**src/rtl/serial_adder_pkg.sv**
```systemverilog
// serial_adder_pkg: shared types and constants for the nibble-serial add/subtract sequencer
package serial_adder_pkg;
   localparam int NIBBLE_W = 4;
   typedef enum logic [1:0] {IDLE, RUN, DONE} state_t;
endpackage

```
**src/rtl/ripple_carry_adder.sv**
```systemverilog
// ripple_carry_adder: W-bit ripple-carry adder shared across operand nibbles
module ripple_carry_adder #(
   parameter int W = 4
) (
   input  logic [W-1:0] a,
   input  logic [W-1:0] b,
   input  logic         cin,
   output logic [W-1:0] sum,
   output logic         cout
);
   logic [W:0] c;
   assign c[0] = cin;
   for (genvar i = 0; i < W; i++) begin : g_bit
      assign sum[i]   = a[i] ^ b[i] ^ c[i];
      assign c[i + 1] = (a[i] & b[i]) | (c[i] & (a[i] ^ b[i]));
   end
   assign cout = c[W];
endmodule

```
**src/rtl/serial_adder_ctrl.sv**
```systemverilog
// serial_adder_ctrl: steps one 4-bit adder across WIDTH-bit operands, LSB nibble first
module serial_adder_ctrl
   import serial_adder_pkg::*;
#(
   parameter int WIDTH = 16
) (
   input  logic             clk_i,
   input  logic             rst_i,
   input  logic             req_valid_i,
   output logic             req_ready_o,
   input  logic [WIDTH-1:0] a_i,
   input  logic [WIDTH-1:0] b_i,
   input  logic             cin_i,
   input  logic             sub_i,
   output logic             rsp_valid_o,
   input  logic             rsp_ready_i,
   output logic [WIDTH-1:0] sum_o,
   output logic             cout_o,
   output logic             ovf_o,
   output logic             busy_o
);
   localparam int NIBBLES = WIDTH / NIBBLE_W;
   localparam int IDX_W = NIBBLES > 1 ? $clog2(NIBBLES) : 1;
   localparam logic [IDX_W-1:0] LAST = IDX_W'(NIBBLES - 1);
   state_t state_q, state_d;
   logic [NIBBLES-1:0][NIBBLE_W-1:0] a_q, b_q, sum_q;
   logic [IDX_W-1:0] idx_q;
   logic carry_q, cout_q, ovf_q, rdy_q;
   logic [NIBBLE_W-1:0] add_sum;
   logic add_cout, accept, last;
   assign accept = req_valid_i && rdy_q;
   assign last = idx_q == LAST;
   ripple_carry_adder #(.W(NIBBLE_W)) u_rca (
      .a(a_q[idx_q]),
      .b(b_q[idx_q]),
      .cin(carry_q),
      .sum(add_sum),
      .cout(add_cout)
   );
   // state register; reset overrides any handshake
   always_ff @(posedge clk_i)
      state_q <= rst_i ? IDLE : state_d;
   // next state: accept in IDLE, finish after the last nibble, release on response handshake
   always_comb begin
      state_d = state_q;
      state_d = state_q == IDLE ? (accept ? RUN : IDLE) :
                state_q == RUN  ? (last ? DONE : RUN) :
                                  (rsp_ready_i ? IDLE : DONE);
   end
   // operand capture, per-nibble accumulation and registered ready
   always_ff @(posedge clk_i) begin
      if (rst_i) begin
         rdy_q   <= 1'b0;
         a_q     <= '0;
         b_q     <= '0;
         sum_q   <= '0;
         idx_q   <= '0;
         carry_q <= 1'b0;
         cout_q  <= 1'b0;
         ovf_q   <= 1'b0;
      end else begin
         rdy_q <= state_d == IDLE;
         if (accept) begin
            a_q     <= a_i;
            b_q     <= sub_i ? ~b_i : b_i;
            carry_q <= sub_i | cin_i;
            idx_q   <= '0;
         end else if (state_q == RUN) begin
            sum_q[idx_q] <= add_sum;
            carry_q      <= add_cout;
            idx_q        <= last ? idx_q : idx_q + 1'b1;
            if (last) begin
               cout_q <= add_cout;
               ovf_q  <= (a_q[NIBBLES-1][NIBBLE_W-1] == b_q[NIBBLES-1][NIBBLE_W-1]) &&
                         (add_sum[NIBBLE_W-1] != a_q[NIBBLES-1][NIBBLE_W-1]);
            end
         end
      end
   end
   assign req_ready_o = rdy_q;
   assign rsp_valid_o = state_q == DONE;
   assign busy_o      = state_q != IDLE;
   assign sum_o       = sum_q;
   assign cout_o      = cout_q;
   assign ovf_o       = ovf_q;
endmodule

```
**config.mk**
```make
export PLATFORM = asap7
export DESIGN_NAME = serial_adder_ctrl
export DESIGN_NICKNAME = d
export VERILOG_FILES = /design/src/rtl/serial_adder_pkg.sv /design/src/rtl/ripple_carry_adder.sv /design/src/rtl/serial_adder_ctrl.sv
export SDC_FILE = /design/constraint.sdc
export NUM_CORES = 1
export LEC_CHECK = 0
export BUFFER_PORTS_ARGS = -buffer_cell BUFx2_ASAP7_75t_R
export CORE_MARGIN = 1
export CORE_UTILIZATION = 23
export CORNER = BC
export CTS_CLUSTER_SIZE = 14
export DETAILED_ROUTE_END_ITERATION = 10
export MAX_ROUTING_LAYER = M5
export SETUP_SLACK_MARGIN = 5.0
export SYNTH_ARGS = -nofsm -noshare
export SYNTH_HDL_FRONTEND = slang
export SYNTH_SLANG_ARGS = --single-unit
```
**constraint.sdc**
```tcl
# times in ps, capacitances in fF
create_clock -name clk_i -period 460 [get_ports clk_i]
set_input_delay 115 -clock clk_i [delete_from_list [all_inputs] [get_ports clk_i]]
set_output_delay 115 -clock clk_i [all_outputs]
set_load 0.5 [all_outputs]
```
==> results.toml, run 1 <==
[run_status]
status = "completed"

[clock_tree]
clockBufferDepth = 2
clock-sinks = 56
clk_latency_ps = 45
post_cts_resized = 0
cts_tree = "done"
ctsHoldBuffers = 0
path_clk_slew_ps = 23
clock-root-buffer = "BUFx4"
htree_levels = 2
cts_setup_buffers = 0
numCtsBuffers = 5

[setup_path]
worstSetupPathType = "reg -> reg"
cp-end-kind = "flop"
ff2ff_setup_slack_ps = 59
r2r-start = "idx_q[0]"
critPathCapture = "ovf_o"
crit_path_start_kind = "flop"
r2r_end = "ovf_o"
worstPathArrival_ps = 437
r2r_cells = 14
critPathTopFamily = "adder cells"
crit_path_start = "idx_q[0]"
cpMostUsedCell = "INVx1"
crit_fanout = 14
worstPathRequired_ps = 496
cpPeakStageDelay_ps = 69
crit_buf_inv = 5
crit_chain = "INVx1 -> OA211x2 -> AO21x1 -> FAx1 -> INVx1 -> FAx1 -> INVx1 -> FAx1 -> INVx1 -> FAx1 -> INVx1 -> AND3x1 -> OR3x1 -> AND3x2"
crit_cells = 14
slowest_stage = "DFFHQNx1"

[die]
dieArea_sq_um = 240
die_h_microns = 15.5
row_count = 49
core_area_sq_um = 178
ios = 59
die_x_microns = 15.5
start_util_pct = 23.5

[finish]
register_area_sq_um = 16.3
synthToLayoutAreaGrowth_pct = 15.0
drive_gt1_share_pct = 42.0
multi_input_area_sq_um = 21.3
antennaDiodeCount = 0
fillers = 834
design_area_sq_um = 48.1
final_net_count = 410
instances_no_fill = 467

[sta]
min_period_ps = 401
worst_slew_pin_slew_ps = 191
max_freq_mhz = 2490
maxSlewHeadroom_pct = 40.3
fin_tns_setup_ps = 0
maxSlewViolCount = 0
post-route-period-util_pct = 87.2
clock_skew_ps = 3.31
setup-violations-final = 0
rsz0062_at_grt = "no"
layout_setup_ws_ps = 58.8
hold_viol = 0

[logic_synthesis]
ys_seq_area_share_pct = 39.0
post-synth-top-count-cell = "DFFHQNx1"
ys_top_cells_by_count = "DFFHQNx1 (56), OA211x2 (51), INVx1 (50)"
synth_fp_nets = 367
synthCells = 325
async_flop_share_pct = 0
synth_area_sq_um = 41.8
ys.flop_type = "DFFHQNx1"
synth.top_cell.area_share_pct = 39.0
yosysTopAreaCell = "DFFHQNx1"
post_synth_num_cell_types = 22
ys_top_cells_by_area = "DFFHQNx1 (39%), OA211x2 (14%), AO21x1 (8.2%)"
ys_ff_latch = 56
yosysWarnings = 1
avgSynthCellArea_sq_um = 0.129

[power]
ir_drop_mv = 1.80
p_leak_nw = 29.8
powerDensity_nw_per_um2 = 8120

[drt]
first_iter_violations = 93
wire_per_inst_microns = 1.79
drcViolationCount = 0
drtPass1Iterations = 4
routed-via-count = 2796
totalWireLength_microns = 836
avgViaCountPerCell = 5.99
ant_nets = 0

[grt]
grt.total_usage_pct = 5.64
grt_pass1_vias = 2642
grt.overflow.total = 0
grt_max_degree = 48
grt_pass1_wl_microns = 1350

[worst_hold_path]
hold_path.class = "reg -> reg"

[placed_design]
dpl.hpwl_microns = 653
gp_congestion = 0.602
placed_area_sq_um = 47.2
dp_slack_ps = 59.6
placement.io_buffers = 58
dpl.cell_count = 459

[run]
drv_cap = 0
## report_power, final
part / internal [mW] / switching, mW / leakage [nW]
Sequential: 0.197 / 0.00759 / 9.14
Combinational: 0.0435 / 0.0393 / 20.0
Clock: 0.0450 / 0.0585 / 0.701
Total: 0.285 / 0.105 / 29.8
## cells in the final DEF, fill, tap and decap left out
cell and n:
INVx1 50, DFFHQNx1 56, BUFx3 1, XOR2x2 16
AOI211x1 8, BUFx12 1, OR3x1 4, AND4x1 2
FAx1 4, AND2x2 3, OAI21x1 1, OA21x2 11
AND3x1 3, BUFx4 5, OR2x2 2, INVx3 2
NOR2x1 12, AO21x1 39, NAND2x1 35, AO211x2 2
AND3x2 1, BUFx2 59, OA211x2 51, BUFx6f 1
## flip-flops by register name (all words and copies together), names as in the netlist
name and flops:
b_q 16, state_q 2, sum_o 16, ovf_o 1, a_q 16, cout_o 1
req_ready_o 1, idx_q 2, carry_q 1
## through the flow
| stage | utilization (%) | hold WS, ps | total power [mW] |
|---|---|---|---|
| after global placement | 26.5 | 47.3 | 0.295 |
| after detailed placement | 26.5 | 46.5 | 0.295 |
| final | 27.0 | 47.0 | 0.391 |
| after floorplan | - | 44.3 | 0.279 |
| after global routing | 27.0 | 49.0 | 0.403 |
| after CTS | 27.0 | 47.1 | 0.393 |
## worst min path at each step
stage          depth (start not counted)  slack [ps]    end  startpoint
2_1_floorplan                          2          44  ovf_o       ovf_o
3_3_place_gp                           2          47  ovf_o       ovf_o
3_5_place_dp                           2          47  ovf_o       ovf_o
4_1_cts                                2          47  ovf_o       ovf_o
5_1_grt                                2          49  ovf_o       ovf_o
6_report                               2          47  ovf_o       ovf_o
## cell type report
| class | count | share of cell area [%] |
|---|---|---|
| Clock buffer | 7 | 1.70 |
| Clock inverter | 1 | 0.152 |
| Inverter | 51 | 4.70 |
| Multi-Input combinational cell | 194 | 44.3 |
| Sequential cell | 56 | 33.9 |
| Tap cell | 98 | 5.94 |
| Timing Repair Buffer | 60 | 9.27 |
## per-layer routing
metal	global-route usage, %	routed length (microns)	vias to the layer above
M7	-	0	-
M4	1.15	64	35
M6	-	0	0
M3	8.13	387	142
M1	-	-	1162
M2	10.3	347	1457
M5	1.64	36	0
## cell families after synthesis
| kind of cell | share of synthesized area, % |
|---|---|
| compound gates | 29.8 |
| xor+xnor | 6.13 |
| fa+ha+maj | 1.95 |
| buf+inv | 10.0 |
| flops | 39.0 |
| simple gates | 13.1 |
## tightest hold or removal path: cells and delay by family (launching register included)
| kind | cells | cell delay, ps |
|---|---|---|
| flops | 1 | 41 |
| simple gates | 2 | 19 |
Power figures use the tool's default switching activity.
==> run 2: changes to the inputs <==
- PLACE_DENSITY: unset -> 0.4
==> run 2 against run 1 <==
Setup slack better by 31 ps. Worst hold slack better by 0.28 ps. Critical path type unchanged. Combinational power up 2.5%. Count of clock-buffer cells in the layout up 1. Core utilization up 0.44 points. Clock skew up 0.36 ps. Final area up 1.6%. Sequential share of layout area down 0.55 points. Flip-flop and latch count unchanged. Largest cell class unchanged. Via count up 0.50%. Wire length up 8.9%.
==> results.toml, run 2 (synthesized netlist as in run 1, its figures left out) <==
[run_status]
status = "completed"

[die]
die_h_microns = 15.5
core_area_sq_um = 178
start_util_pct = 23.5
ios = 59
die_x_microns = 15.5
dieArea_sq_um = 240
row_count = 49

[sta]
fin_tns_setup_ps = 0
clock_skew_ps = 3.67
max_freq_mhz = 2700
rsz0062_at_grt = "no"
hold_viol = 0
post-route-period-util_pct = 80.4
maxSlewViolCount = 0
worst_slew_pin_slew_ps = 195
min_period_ps = 370
setup-violations-final = 0
maxSlewHeadroom_pct = 38.9

[clock_tree]
clock-root-buffer = "BUFx4"
numCtsBuffers = 5
path_clk_slew_ps = 24
clockBufferDepth = 2
post_cts_resized = 0
clk_latency_ps = 47
cts_setup_buffers = 0
htree_levels = 2
ctsHoldBuffers = 0
clock-sinks = 56
cts_tree = "done"

[run]
drv_cap = 0

[finish]
final_net_count = 412
antennaDiodeCount = 0
multi_input_area_sq_um = 21.3
design_area_sq_um = 48.9
final_cell_mix = "BUFx2 (58), DFFHQNx1 (56), OA211x2 (51), INVx1 (50), AO21x1 (39)"
synthToLayoutAreaGrowth_pct = 16.9
fillers = 831
final_common_cell = "BUFx2"
drive_gt1_share_pct = 42.3
register_area_sq_um = 16.3

[drt]
drtPass1Iterations = 3
first_iter_violations = 84
totalWireLength_microns = 910
wire_per_inst_microns = 1.94
wl_m3_microns = 414
routed-via-count = 2810
ant_nets = 0
avgViaCountPerCell = 5.99
wl_m2_microns = 406
drcViolationCount = 0
dr_wl_m4_microns = 50

[placed_design]
placed_area_sq_um = 47.4
dpl.hpwl_microns = 664
gp_congestion = 0.561
placement.io_buffers = 58

[grt]
grt_pass1_vias = 2727
grt_max_degree = 48
grt_pass1_wl_microns = 1430
grt.total_usage_pct = 6.11
grt.overflow.total = 0

[setup_path]
crit_chain = "INVx1 -> OA211x2 -> AO21x1 -> FAx1 -> INVx1 -> FAx1 -> INVx1 -> FAx1 -> INVx1 -> FAx1 -> BUFx3 -> INVx1 -> AND3x1 -> OR3x1 -> AND3x2"
worstPathRequired_ps = 497
r2r-start = "idx_q[0]"
crit_fanout = 14
crit_buf_inv = 6
cpMostUsedCell = "INVx1"
cpPeakStageDelay_ps = 69
slowest_stage = "DFFHQNx1"
worstSetupPathType = "reg -> reg"
worstPathArrival_ps = 407
crit_path_start_kind = "flop"
critPathTopFamily = "buffers and inverters"
crit_path_start = "idx_q[0]"
cp-end-kind = "flop"

[worst_hold_path]
hold_path.class = "reg -> reg"
hold_start = "ovf_o"

[power]
p_leak_nw = 30.8
ir_drop_mv = 2.50
powerDensity_nw_per_um2 = 9040
## run 2: cell count changes in the layout (fill, tap and decap cells not counted)
cell | previous run | this run
BUFx4f | 0 | 1
BUFx3 | 1 | 3
BUFx2 | 59 | 58
BUFx24 | 0 | 2
BUFx12 | 1 | 0
INVx3 | 2 | 1
## run 2: path summary, 6_finish.rpt
path,endpoint,slack [ps],depth (start not counted)
worst max-delay path,ovf_o,90,15
worst max register to register,ovf_o,90,15
worst min-delay path,ovf_o,47,2
worst min register to register,ovf_o,47,2
## run 2: cell type report
type	instances	area share [%]
well taps	98	5.84
clock buffers	8	3.07
flip-flops and latches	56	33.4
repair buffers	62	9.48
inverters	51	4.62
multi-input cells	194	43.6
## run 2: metal layers
layer  share of wire [%]  track usage, %
M2                    45            10.9
M3                    45            8.78
M4                   5.5            1.46
M5                   4.2            1.91
M6                     0               -
M7                     0               -
## run 2: worst reg2reg max path: stages, from the launching register on
cell and delay (ps):
DFFHQNx1 69, INVx1 33, OA211x2 39, AO21x1 21
FAx1 18, INVx1 12, FAx1 17, INVx1 12
FAx1 16, INVx1 13, FAx1 31, BUFx3 19
INVx1 10, AND3x1 18, OR3x1 12, AND3x2 20
## run 2: metrics by stage
stage          hold WS [ps]  worst slack, ps  util (%)  cells  total power, mW
2_1_floorplan          44.3             98.9         -    325            0.279
3_3_place_gp           46.9             95.7      26.6    461            0.297
3_5_place_dp           46.5             90.2      26.6    461            0.297
4_1_cts                47.3             89.5      27.5    469            0.445
5_1_grt                50.0             72.4      27.5    469            0.455
6_report               47.3             90.2      27.5    469            0.442
## run 2: power by group
part,total [mW],switching (mW),internal [mW]
registers,0.204,0.00730,0.197
clock network,0.153,0.0639,0.0892
logic,0.0848,0.0404,0.0444
==> run 3: changes to the inputs <==
- PLACE_DENSITY: 0.4 -> 0.41
- clock period: 460 -> 340 ps (I/O delays scaled with it)
==> run 3 against run 2 <==
Final area rose by 0.36%. Combinational power increased by 42%. Via count increased by 1.7%. Wire length fell by 0.99%. Flip-flop and latch count stayed put. Sequential share of layout area is 0.089 points lower. Critical path type unchanged.
==> results.toml, run 3 (synthesized netlist as in run 1, its figures left out) <==
[worst_hold_path]
hold_path.class = "reg -> reg"

[setup_path]
worstSetupPathType = "reg -> reg"
crit_buf_inv = 5
r2r_end = "ovf_o"
crit_fanout = 6
cpMostUsedCell = "FAx1"
critPathTopFamily = "adder cells"
cpPeakStageDelay_ps = 45
r2r_cells = 15
critPathCapture = "ovf_o"
cp-end-kind = "flop"
slowest_stage = "DFFHQNx2"
crit_chain = "BUFx6f -> NAND2x1 -> OA211x2 -> AO21x1 -> FAx1 -> INVx1 -> FAx1 -> INVx1 -> FAx1 -> INVx1 -> FAx1 -> BUFx3 -> AND3x1 -> OR3x1 -> AND3x2"
ff2ff_setup_slack_ps = 19
crit_path_start_kind = "flop"
r2r-start = "idx_q[1]"
crit_cells = 15
worstPathArrival_ps = 358
crit_path_start = "idx_q[1]"
worstPathRequired_ps = 378

[placed_design]
placement.io_buffers = 58
placed_area_sq_um = 47.9
dpl.cell_count = 467
gp_congestion = 0.563
dpl.hpwl_microns = 675

[finish]
fin_util_pct = 27.6
final_cell_mix = "BUFx2 (60), DFFHQNx1 (55), OA211x2 (51), INVx1 (49), AO21x1 (39)"
final_common_cell = "BUFx2"
antennaDiodeCount = 0
final_net_count = 421
design_area_sq_um = 49.1
drive_gt1_share_pct = 44.1
synthToLayoutAreaGrowth_pct = 17.3
instances_no_fill = 477

[run_status]
status = "completed"

[drt]
drtPass1Iterations = 4
ant_nets = 0
routed-via-count = 2859
avgViaCountPerCell = 5.99
totalWireLength_microns = 901
first_iter_violations = 75
wire_per_inst_microns = 1.89
drcViolationCount = 0

[die]
dieArea_sq_um = 240
die_h_microns = 15.5
core_area_sq_um = 178
row_count = 49
ios = 59
die_x_microns = 15.5
start_util_pct = 23.5

[clock_tree]
htree_levels = 2
clock-root-buffer = "BUFx4"
clk_latency_ps = 46
ctsHoldBuffers = 0
path_clk_slew_ps = 22
numCtsBuffers = 5
clock-sinks = 56
clockBufferDepth = 2
cts_tree = "done"

[grt]
grt_pass1_wl_microns = 1420
grt.total_usage_pct = 6.12
grt_max_degree = 29
grt_util_m4_pct = 1.30
m3_usage_pct = 8.78
grt_pass1_vias = 2772
busiest_layer = "M2"
grt.overflow.total = 0
m2_usage_pct = 10.8

[sta]
setup-violations-final = 0
fin_tns_setup_ps = 0
clock_skew_ps = 3.53
maxSlewViolCount = 0
post-route-period-util_pct = 94.3
hold_viol = 0
rsz0062_at_grt = "no"
max_freq_mhz = 3120
worst_slew_pin_slew_ps = 117
maxSlewHeadroom_pct = 63.4
min_period_ps = 321

[run]
drv_cap = 0

[power]
powerDensity_nw_per_um2 = 10900
ir_drop_mv = 2.80
p_leak_nw = 31.2
## run 3: worst min-delay path by stage
stage,start,to,depth (start not counted)
after floorplan,ovf_o,ovf_o,2
after global placement,ovf_o,ovf_o,2
after detailed placement,ovf_o,ovf_o,2
after CTS,ovf_o,ovf_o,2
after global routing,ovf_o,ovf_o,2
final,ovf_o,ovf_o,2
## run 3: layer usage
layer / part of all wire [%] / wire length, microns / up-vias
M7: 0 / 0 / -
M6: 0 / 0 / 0
M5: 5.4 / 49 / 0
M4: 4.8 / 43 / 41
M3: 46 / 413 / 109
M2: 44 / 395 / 1526
M1: - / - / 1183
## run 3: stage by stage
| stage | setup WS, ps | power (mW) | hold WS [ps] |
|---|---|---|---|
| after global routing | 5.01 | 0.550 | 50.1 |
| after global placement | 9.03 | 0.405 | 47.5 |
| final | 19.3 | 0.533 | 46.9 |
| after floorplan | -7.54 | 0.378 | 44.3 |
| after detailed placement | 5.85 | 0.405 | 47.1 |
| after CTS | 7.73 | 0.536 | 47.6 |
## run 3: worst register-to-register path, stage delays in order (launching register included)
cell	delay, ps
DFFHQNx2	45
BUFx6f	17
NAND2x1	7
OA211x2	25
AO21x1	21
FAx1	19
INVx1	12
FAx1	17
INVx1	12
FAx1	17
INVx1	13
FAx1	38
BUFx3	21
AND3x1	18
OR3x1	12
AND3x2	20
## run 3: repair_timing
action | CTS | global route
endpoints found under the setup margin | 0 | 1
gates resized for setup | 0 | 2
setup buffers | 0 | 3
## run 3: cell type report
type	instances	area (sq um)
fillers	835	129
well taps	98	2.86
flip-flops and latches	56	16.3
multi-input cells	194	21.3
inverters	51	2.27
clock buffers	7	0.816
repair buffers	71	5.47
## run 3: power breakdown
| group | total [mW] | switching, mW | internal, mW |
|---|---|---|---|
| registers | 0.275 | 0.00894 | 0.266 |
| logic | 0.120 | 0.0572 | 0.0633 |
| clock network | 0.137 | 0.0777 | 0.0592 |
| total | 0.533 | 0.144 | 0.389 |
